$ cat src/rtl/dino_pkg.sv
// Shared types and constants for the 2x8 dino game.
package dino_pkg;

  localparam int unsigned ROW_W = 8;

  // Feedback taps for x^8+x^6+x^5+x^4+1 (state bits 7,5,4,3).
  localparam logic [ROW_W-1:0] LFSR_TAPS = 8'b1011_1000;

  typedef logic [ROW_W-1:0] row_t;

  typedef enum logic [1:0] {
    GROUNDED = 2'd0,
    AIRBORNE = 2'd1,
    OVER     = 2'd2
  } dino_state_t;

endpackage

$ cat src/rtl/dino_game_lfsr.sv
// 8-bit Fibonacci LFSR shifting toward the MSB; advances once per enable.
import dino_pkg::*;

module dino_lfsr #(
  parameter logic [ROW_W-1:0] SEED = 8'hA5
) (
  input  logic clk,
  input  logic rst_n,
  input  logic en,
  output row_t state
);

  always_ff @(posedge clk or negedge rst_n) begin
    if (!rst_n) begin
      state <= SEED;
    end else if (en) begin
      state <= {state[ROW_W-2:0], ^(state & LFSR_TAPS)};
    end
  end

endmodule

$ cat src/rtl/dino_game_top.sv
// Dino game core: tick divider, jump FSM, obstacle shifter and collision latch.
import dino_pkg::*;

module dino_game_top #(
  parameter int unsigned TICK_DIV   = 4,
  parameter int unsigned JUMP_TICKS = 3,
  parameter int unsigned DINO_COL   = 6,
  parameter int unsigned MIN_GAP    = 4,
  parameter logic [7:0]  LFSR_SEED  = 8'hA5
) (
  input  logic        clk,
  input  logic        reset,
  input  logic        jmp,
  output logic [15:0] grid_out,
  output logic        game_over
);

  localparam int unsigned TW = (TICK_DIV > 1) ? $clog2(TICK_DIV) : 1;
  localparam int unsigned JW = $clog2(JUMP_TICKS + 1);
  localparam int unsigned GW = $clog2(MIN_GAP + 1);
  localparam logic [TW-1:0] TICK_LAST = TW'(TICK_DIV - 1);
  localparam row_t DINO_BIT = row_t'(1) << DINO_COL;

  logic [1:0]    rst_sync;
  logic          rst_n;
  logic [TW-1:0] tick;
  logic [JW-1:0] jcnt, jcnt_nxt;
  logic [GW-1:0] gap;
  row_t          obst, obst_nxt, lfsr;
  dino_state_t   state;
  logic          jump_req, step, spawn, air_nxt, takeoff, hit;
  logic          lfsr_unused;

  // Assert asynchronously, release two clocks later.
  always_ff @(posedge clk or negedge reset) begin
    if (!reset) rst_sync <= '0;
    else        rst_sync <= {rst_sync[0], 1'b1};
  end
  assign rst_n = rst_sync[1];

  dino_lfsr #(.SEED(LFSR_SEED)) u_lfsr (
    .clk   (clk),
    .rst_n (rst_n),
    .en    (step),
    .state (lfsr)
  );
  assign lfsr_unused = ^lfsr[ROW_W-1:1];

  assign step     = (state != OVER) && (tick == TICK_LAST);
  assign spawn    = lfsr[0] && (gap >= GW'(MIN_GAP));
  assign obst_nxt = {obst[ROW_W-2:0], spawn};

  always_comb begin
    air_nxt  = 1'b0;
    jcnt_nxt = jcnt;
    takeoff  = 1'b0;
    if (state == AIRBORNE) begin
      jcnt_nxt = jcnt - JW'(1);
      air_nxt  = (jcnt_nxt != '0);
    end else if (jump_req) begin
      jcnt_nxt = JW'(JUMP_TICKS);
      air_nxt  = 1'b1;
      takeoff  = 1'b1;
    end
  end

  assign hit = !air_nxt && obst_nxt[DINO_COL];

  always_ff @(posedge clk or negedge rst_n) begin
    if (!rst_n) begin
      tick      <= '0;
      obst      <= '0;
      gap       <= GW'(MIN_GAP);
      state     <= GROUNDED;
      jcnt      <= '0;
      jump_req  <= 1'b0;
      game_over <= 1'b0;
      grid_out  <= {8'h00, DINO_BIT};
    end else if (state != OVER) begin
      tick <= (tick == TICK_LAST) ? '0 : tick + TW'(1);
      // A takeoff consumes the request; otherwise any grounded jmp arms it.
      if (step && takeoff)
        jump_req <= 1'b0;
      else if (state == GROUNDED && jmp)
        jump_req <= 1'b1;
      if (step) begin
        obst <= obst_nxt;
        jcnt <= jcnt_nxt;
        if (spawn)                    gap <= '0;
        else if (gap < GW'(MIN_GAP))  gap <= gap + GW'(1);
        if (hit) begin
          state     <= OVER;
          game_over <= 1'b1;
        end else begin
          state <= air_nxt ? AIRBORNE : GROUNDED;
        end
        grid_out <= {(air_nxt ? DINO_BIT : row_t'(0)),
                     obst_nxt | (air_nxt ? row_t'(0) : DINO_BIT)};
      end
    end
  end

endmodule

$ cat config.mk
export PLATFORM = ihp-sg13g2
export DESIGN_NAME = dino_game_top
export DESIGN_NICKNAME = d
export VERILOG_FILES = /design/src/rtl/dino_pkg.sv /design/src/rtl/dino_game_lfsr.sv /design/src/rtl/dino_game_top.sv
export SDC_FILE = /design/constraint.sdc
export NUM_CORES = 1
export LEC_CHECK = 0
export ABC_AREA = 0
export BUFFER_PORTS_ARGS = -buffer_cell sg13g2_buf_2
export CAP_MARGIN = 10
export CORE_MARGIN = 24
export CORE_UTILIZATION = 55
export DETAILED_ROUTE_END_ITERATION = 8
export GPL_TIMING_DRIVEN = 0
export PLACE_DENSITY = 0.81
export REMOVE_ABC_BUFFERS = 1
export SYNTH_ARGS = -nofsm -noshare
export SYNTH_HDL_FRONTEND = slang
export SYNTH_HIERARCHICAL = 1
export SYNTH_SLANG_ARGS = --single-unit
$ cat constraint.sdc
create_clock -name clk -period 1.15 [get_ports clk]
set_input_delay 0.1725 -clock clk [delete_from_list [all_inputs] [get_ports clk]]
set_output_delay 0.1725 -clock clk [all_outputs]
set_load 0.005 [all_outputs]
==> metrics.cfg, run 1 <==
[die]
fp.dieH_um=114
die-area_um2=13000
start_util=0.602
fp.dieW_um=114
rows=16
ios=20
coreArea_um2=3980
nWellTaps=0

[yosys]
avgSynthCellArea_um2=20.1
synthCells=119
ys_warn_count=4
syn_area_um2=2400

[critical_path]
path_delay_family=buffers and inverters
r2r-end=obst[5]$_DFFE_PN0P_
crit-reg2reg-launch=state[0]$_DFFE_PN0P_
crit_path_start_kind=register
r2r_slack_ps=40
end_kind=register
critPathBufInv=4
cp.arrival_ps=1220
reg2reg_depth=7
crit_required_ps=1260
slowest_stage=dfrbpq_2
crit_type=register to register
crit_top_cell=buf_8
crit_chain=nand2b_2, nand3_1, buf_8, inv_4, buf_8, buf_4, mux2_2
cpPeakStageDelay_ps=210
path_max_fanout=8

[power]
ir_drop_mv=10.4
p_leak_nw=101
p_per_area_nw_per_um2=1430
finalPower_mw=3.77

[sta]
worst_pin_slew_ps=233
final_hold_viol_count=0
slew_headroom=0.907
period_share=0.964
fmax_mhz=902
slew_violations=0
skew_ps=9.15
drv_fanout=0
fin_crit_ps=1110
hold_ws_ps=117
setup_viol=0

[layout]
drive_above_1_share=0.234
nets=148
multi_input_area_um2=702
final_cell_count_no_fill=145
num_antenna_cells=0
register_area_um2=1470
fin_area_um2=2640
fillers=183
post-route-util=0.663
syn2layout_area_growth_pct=10.1

[detailed_routing]
wl_per_cell_um=25.8
first_pass_iters=4
avgViaCountPerCell=5.99
detail-route-antenna-nets=0
drc=0
drt_iter0_markers=92
wl_um=3740
vias=869

[global_route]
overflow=0
grt_pass1_vias=911
antenna_found_initial=0
grt_pass1_wl_um=5860
grt_max_degree=9
grt_usage=0.0445

[cts]
numCtsBuffers=9
insertion_delay_ps=230
cts_tree=done
path_clk_slew_ps=50
clock_tree.buffer_depth=2
cts_hold_buf=0
clkSinkCount=30
cts_max_level=3
root_buffer=buf_2

[min_path]
hold_class=primary input to async pin

[place]
dp.cells=131
dpl.hpwl_um=2800
numPortBuffers=12
gp_congestion=0.515
place_area_um2=2470

[flow_run]
timing.max_cap.violations=0

[status]
status=completed

## layout by cell type (no fill, tap or decap), types with 3 or more instances in the layout
cell type / count
dfrbpq_1: 29
buf_2: 21
inv_1: 10
o21ai_1: 10
buf_1: 10
tielo: 7
mux2_1: 6
nand2_1: 6
nor2_1: 6
mux2_2: 5
xnor2_1: 4
a21oi_1: 4
nor2b_1: 3
## sequential cells by signal, indices dropped and copies added (netlist names)
name / flops
jump_req: 1
obst: 7
game_over: 1
rst_sync: 2
state: 2
u_lfsr/state: 8
tick: 2
gap: 3
grid_out: 2
jcnt: 2
## power by group
group	internal, mW	total, mW	switching, mW
Clock	0.158	0.387	0.229
Combinational	0.632	1.14	0.510
Sequential	2.04	2.24	0.203
## timing repair
action                                 in CTS  in global routing
pin swaps                                   0                  2
gates resized for setup                     8                  2
endpoints found under the hold margin       0                  0
setup endpoints to repair                  18                  7
setup buffers                               0                  4
## worst max-delay path by stage
stage	depth (start not counted)	slack (ps)	to	from
detailed placement	8	-340	obst[5]$_DFFE_PN0P_	state[0]$_DFFE_PN0P_
CTS	7	60	obst[5]$_DFFE_PN0P_	state[0]$_DFFE_PN0P_
global placement	5	-340	state[1]$_DFFE_PN0P_	state[0]$_DFFE_PN0P_
floorplan	5	-110	state[1]$_DFFE_PN0P_	state[0]$_DFFE_PN0P_
global route	7	-6	obst[5]$_DFFE_PN0P_	state[0]$_DFFE_PN0P_
finish	7	40	obst[5]$_DFFE_PN0P_	state[0]$_DFFE_PN0P_
## area by class of cell
cell class / count / area share
clock buffers: 9 / 0.0310
clock inverters: 2 / 0.00413
inverters: 9 / 0.0206
multi-input cells: 61 / 0.266
flip-flops and latches: 30 / 0.558
tie cells: 8 / 0.0220
repair buffers: 26 / 0.0977
## through the flow
stage          setup WS (ps)  TNS [ps]
6_report                41.5         0
2_1_floorplan           -109     -1350
3_5_place_dp            -336     -3740
5_1_grt                -5.65     -8.24
3_3_place_gp            -342     -5890
4_1_cts                 61.7         0
## metal layers
layer | routed length, µm | track usage
Metal2 | 2140 | 0.121
Metal3 | 1560 | 0.0641
Metal4 | 43 | 0
Metal5 | 0 | 0
(Power assumes the default switching activity.)
==> run 2, diff against run 1 <==
--- a/config.mk
+++ b/config.mk
@@ -13,6 +13,7 @@
 export DETAILED_ROUTE_END_ITERATION = 8
 export GPL_TIMING_DRIVEN = 0
 export PLACE_DENSITY = 0.81
+export RECOVER_POWER = 100
 export REMOVE_ABC_BUFFERS = 1
 export SYNTH_ARGS = -nofsm -noshare
 export SYNTH_HDL_FRONTEND = slang
==> run 2 against run 1 <==
Net effect: cell area is essentially flat; clock power is essentially flat; flip-flop and latch count unchanged; count of clock-buffer cells in the layout unchanged; fmax stayed put; worst hold slack better by 17 ps; global-route usage is the same; first-iteration DRC count unchanged; clock skew unchanged; routed wire length is 0.13% lower; sequential share of layout area about the same.
==> metrics.cfg, run 2 (synthesis results as in run 1) <==
[detailed_routing]
drt_iter0_markers=92  ; unchanged
avgViaCountPerCell=5.99  ; unchanged
wl_um=3740  ; about the same
wl_per_cell_um=25.8  ; about the same
drc=0  ; unchanged
detail-route-antenna-nets=0  ; unchanged
vias=869  ; unchanged
first_pass_iters=4  ; unchanged

[power]
pwr-share-clk=0.103  ; about the same
p_per_area_nw_per_um2=1430  ; about the same
ir_drop_mv=10.4  ; unchanged
switching_power_mw=0.942  ; about the same
seqPwrFrac=0.595  ; about the same
p_leak_nw=101  ; about the same
p_comb_frac=0.302  ; was 0.303
finalPower_mw=3.77  ; about the same
p_int_mw=2.83  ; about the same
netSwitchingFraction=0.250  ; about the same

[sta]
setup_viol=0  ; unchanged
fmax_mhz=902  ; unchanged
tns_ps=0  ; unchanged
final_hold_viol_count=0  ; unchanged
hold_ws_ps=134  ; was 117 ps
slew_violations=0  ; unchanged
fin_ws_ps=41.5  ; unchanged
period_share=0.964  ; unchanged
skew_ps=9.15  ; unchanged
fin_crit_ps=1110  ; unchanged
slew_headroom=0.907  ; unchanged
drv_fanout=0  ; unchanged
worst_pin_slew_ps=233  ; unchanged

[global_route]
overflow=0  ; unchanged
antenna_found_initial=0  ; unchanged
grt_usage=0.0445  ; unchanged
grt_max_degree=9  ; unchanged
grt_pass1_vias=911  ; unchanged
grt_pass1_wl_um=5860  ; unchanged

[cts]
cts_max_level=3  ; unchanged
path_clk_slew_ps=50  ; about the same
cts_hold_buf=0  ; unchanged
root_buffer=buf_2  ; unchanged
clock_tree.buffer_depth=2  ; unchanged
numCtsBuffers=9  ; unchanged
cts_tree=done  ; unchanged
insertion_delay_ps=230  ; about the same
clkSinkCount=30  ; unchanged

[critical_path]
crit_type=register to register  ; unchanged
cp.arrival_ps=1220  ; about the same
path_max_fanout=8  ; unchanged
crit_required_ps=1260  ; about the same
crit_path_start_kind=register  ; unchanged
end_kind=register  ; unchanged

[place]
dp.cells=131  ; unchanged
gp_congestion=0.515  ; unchanged
place_area_um2=2470  ; unchanged
dp_slack_ps=-336  ; unchanged
dpl.hpwl_um=2800  ; unchanged
numPortBuffers=12  ; unchanged

[layout]
largest_register_ff_count=8  ; unchanged
fin_area_um2=2630  ; was 2640 µm²
drive_above_1_share=0.228  ; was 0.234
nets=148  ; unchanged
syn2layout_area_growth_pct=10.0  ; was 10.1%
layout.cells.most_common_list=dfrbpq_1 (29), buf_2 (20), buf_1 (11)  ; was dfrbpq_1 (29), buf_2 (21), inv_1 (10), o21ai_1 (10), buf_1 (10)
post-route-util=0.662  ; was 0.663
num_antenna_cells=0  ; unchanged
largest_register=u_lfsr/state  ; unchanged
final_cell_count_no_fill=145  ; unchanged
final_common_cell=dfrbpq_1  ; unchanged
reg_top3=u_lfsr/state x8, obst x7, gap x3  ; unchanged

[die]
start_util=0.602  ; unchanged
die-area_um2=13000  ; unchanged
ios=20  ; unchanged
fp.dieH_um=114  ; unchanged
rows=16  ; unchanged
nWellTaps=0  ; unchanged
fp.dieW_um=114  ; unchanged
coreArea_um2=3980  ; unchanged

[min_path]
hold_class=primary input to async pin  ; unchanged

[flow_run]
timing.max_cap.violations=0  ; unchanged

[status]
status=completed  ; unchanged

-- run 2: area by class of cell --
class	count	area [µm²]
flip-flops and latches	30	1470
fillers	184	1340
multi-input cells	61	702
repair buffers	26	256
clock buffers	9	81.6
tie cells	8	58.1
inverters	9	54.4
clock inverters	2	10.9
-- run 2: worst paths after layout --
check,end,slack (ps),cells past startpoint,start
setup / recovery,obst[5]$_DFFE_PN0P_,40,7,state[0]$_DFFE_PN0P_
hold / removal,rst_sync[0]$_DFF_PN0_,130,1,reset
setup reg to reg,obst[5]$_DFFE_PN0P_,40,7,state[0]$_DFFE_PN0P_
hold reg to reg,rst_sync[1]$_DFF_PN0_,200,0,rst_sync[0]$_DFF_PN0_
max in group asynchronous,obst[4]$_DFFE_PN0P_,190,3,rst_sync[1]$_DFF_PN0_
min in group clk,jump_req$_DFFE_PN0P_,190,4,jmp
-- run 2: critical path, cell delays in order, from the launching register on --
cell,delay [ps]
dfrbpq_2,210
nand2b_2,100
nand3_1,150
buf_8,120
inv_4,40
buf_8,80
buf_4,110
mux2_2,180
-- run 2: power groups by stage --
stage / logic (mW) / registers, mW / clock network [mW]
2_1_floorplan: 0.686 / 2.20 / 0
3_3_place_gp: 0.884 / 2.24 / 0
3_5_place_dp: 1.02 / 2.26 / 0
4_1_cts: 1.07 / 2.25 / 0.392
5_1_grt: 1.25 / 2.29 / 0.442
6_report: 1.14 / 2.24 / 0.387
-- run 2: per-layer routing --
layer,share of wire,global-route usage,wire length [µm]
Metal2,0.57,0.121,2130
Metal4,0.012,0,43
Metal3,0.42,0.0641,1560
Metal5,0,0,0
-- run 2: repair_timing --
action                                  in CTS  in global routing
endpoints found under the setup margin      18                  7
gates resized for setup                      8                  2
setup buffers                                0                  4
pin swaps                                    0                  2
==> run 3, diff against run 2 <==
--- a/config.mk
+++ b/config.mk
@@ -12,6 +12,7 @@
 export CORE_UTILIZATION = 55
 export DETAILED_ROUTE_END_ITERATION = 8
 export GPL_TIMING_DRIVEN = 0
+export MAX_ROUTING_LAYER = Metal4
 export PLACE_DENSITY = 0.81
 export RECOVER_POWER = 100
 export REMOVE_ABC_BUFFERS = 1
==> run 3 against run 2 <==
Net effect: sequential power barely moved; die area did not move; via count fell by 0.81%; critical endpoint unchanged; largest power group unchanged.
==> metrics.cfg, run 3 (synthesis results as in run 1) <==
[sta]
worst_pin_slew_ps=236  ; was 233 ps
fmax_mhz=911  ; was 902 MHz
final_hold_viol_count=0  ; unchanged
fin_ws_ps=51.9  ; was 41.5 ps
drv_fanout=0  ; unchanged
fin_crit_ps=1100  ; was 1110 ps
setup_viol=0  ; unchanged
slew_violations=0  ; unchanged
skew_ps=7.44  ; was 9.15 ps
slew_headroom=0.906  ; was 0.907
period_share=0.955  ; was 0.964

[global_route]
gr-usage-metal3=0.0635  ; was 0.0641
grt_pass1_wl_um=5890  ; was 5860 µm
grt_usage=0.0620  ; was 0.0445
grt_use_metal4=0  ; unchanged
grt_max_degree=9  ; unchanged
grt_busiest_layer=Metal2  ; unchanged
gr-usage-metal2=0.122  ; was 0.121
grt_pass1_vias=907  ; was 911
antenna_found_initial=0  ; unchanged
overflow=0  ; unchanged

[detailed_routing]
first_pass_iters=4  ; unchanged
avgViaCountPerCell=5.94  ; was 5.99
vias=862  ; was 869
drc=0  ; unchanged
wl_per_cell_um=25.7  ; was 25.8 µm
drt_iter0_markers=83  ; was 92
detail-route-antenna-nets=0  ; unchanged
wl_um=3730  ; was 3740 µm

[layout]
num_antenna_cells=0  ; unchanged
reg_top3=u_lfsr/state x8, obst x7, gap x3  ; unchanged
drive_above_1_share=0.228  ; unchanged
fillers=186  ; was 184
nets=148  ; unchanged
largest_register=u_lfsr/state  ; unchanged
layout.cells.most_common_list=dfrbpq_1 (29), buf_2 (21), buf_1 (11)  ; was dfrbpq_1 (29), buf_2 (20), buf_1 (11)
post-route-util=0.661  ; was 0.662
final_common_cell=dfrbpq_1  ; unchanged
largest_register_ff_count=8  ; unchanged
syn2layout_area_growth_pct=9.77  ; was 10.0%

[die]
rows=16  ; unchanged
fp.dieH_um=114  ; unchanged
nWellTaps=0  ; unchanged
fp.dieW_um=114  ; unchanged
die-area_um2=13000  ; unchanged
start_util=0.602  ; unchanged
coreArea_um2=3980  ; unchanged
ios=20  ; unchanged

[power]
p_per_area_nw_per_um2=1430  ; about the same
finalPower_mw=3.76  ; was 3.77 mW
netSwitchingFraction=0.249  ; was 0.250
p_comb_frac=0.300  ; was 0.302
switching_power_mw=0.935  ; was 0.942 mW
ir_drop_mv=10.4  ; about the same
p_leak_nw=101  ; about the same
seqPwrFrac=0.597  ; was 0.595
p_int_mw=2.82  ; was 2.83 mW
pwr-share-clk=0.103  ; about the same

[critical_path]
crit_chain=nand2b_2, nand3_1, buf_8, inv_4, buf_8, buf_4, mux2_2  ; unchanged
crit_path_start_kind=register  ; unchanged
cp-startpoint=state[0]$_DFFE_PN0P_  ; unchanged
crit-reg2reg-launch=state[0]$_DFFE_PN0P_  ; unchanged
cpPeakStageDelay_ps=210  ; about the same
crit_top_cell=buf_8  ; unchanged
crit_required_ps=1260  ; about the same
cp.arrival_ps=1210  ; was 1220 ps
crit_type=register to register  ; unchanged
path_max_fanout=8  ; unchanged
slowest_stage=dfrbpq_2  ; unchanged
end_kind=register  ; unchanged

[cts]
insertion_delay_ps=230  ; about the same
clkSinkCount=30  ; unchanged
path_clk_slew_ps=50  ; about the same
clock_tree.buffer_depth=2  ; unchanged
numCtsBuffers=9  ; unchanged
cts_tree=done  ; unchanged
cts_max_level=3  ; unchanged
root_buffer=buf_2  ; unchanged

[status]
status=completed  ; unchanged

[flow_run]
timing.max_cap.violations=0  ; unchanged

[place]
numPortBuffers=12  ; unchanged
gp_congestion=0.637  ; was 0.515
dpl.hpwl_um=2800  ; unchanged
dp_slack_ps=-336  ; unchanged

[min_path]
hold_class=primary input to async pin  ; unchanged

[run 3: cell types whose count changed in the layout (fill, tap and decap cells not counted)]
cell   previous run  this run
buf_2            20        21
buf_4             2         1
[run 3: layout make-up]
type,instances,area (µm²),area share
Clock buffer,9,81.6,0.0311
Inverter,9,54.4,0.0207
Tie cell,8,58.1,0.0221
Clock inverter,2,10.9,0.00414
Timing Repair Buffer,26,250,0.0952
Sequential cell,30,1470,0.560
Multi-Input combinational cell,61,702,0.267
[run 3: power groups by stage]
stage / clock, mW / combinational (mW) / sequential [mW]
floorplan: 0 / 0.686 / 2.20
global placement: 0 / 0.884 / 2.24
detailed placement: 0 / 1.02 / 2.26
CTS: 0.392 / 1.07 / 2.25
global route: 0.442 / 1.25 / 2.29
finish: 0.385 / 1.13 / 2.24
[run 3: final timing paths]
check | endpoint | slack (ps) | cells after the start
max in group asynchronous | u_lfsr/state[6]$_DFFE_PN0P_ | 190 | 3
hold reg to reg | rst_sync[1]$_DFF_PN0_ | 200 | 0
setup reg to reg | obst[5]$_DFFE_PN0P_ | 50 | 7
hold / removal | rst_sync[0]$_DFF_PN0_ | 140 | 1
setup / recovery | obst[5]$_DFFE_PN0P_ | 50 | 7
min in group clk | jump_req$_DFFE_PN0P_ | 190 | 4
[run 3: metrics by stage]
step                hold slack, ps  area [µm²]  TNS, ps  std cells
floorplan                      184        2280    -1350        108
CTS                            112        2590        0        141
detailed placement             187        2470    -3740        131
global route                   116        2630    -16.3        145
finish                         135        2630        0        145
global placement               186        2390    -5890        120
[run 3: repair_timing]
action	CTS	global route
resized for setup	8	1
pin swaps	0	2
setup buffers	0	4
endpoints found under the setup margin	18	7
hold buffers	0	0
[run 3: routing by layer]
metal   wire, µm  vias up
Metal3      1570       12
Metal4        50        0
Metal5         0        -
Metal1         -      445
Metal2      2110      405
[run 3: worst max-delay path: cells and delay by family, from the launching register on]
kind          cells  cell delay (ps)
mux               1              180
buf+inv           4              350
simple gates      2              250
flops             1              210
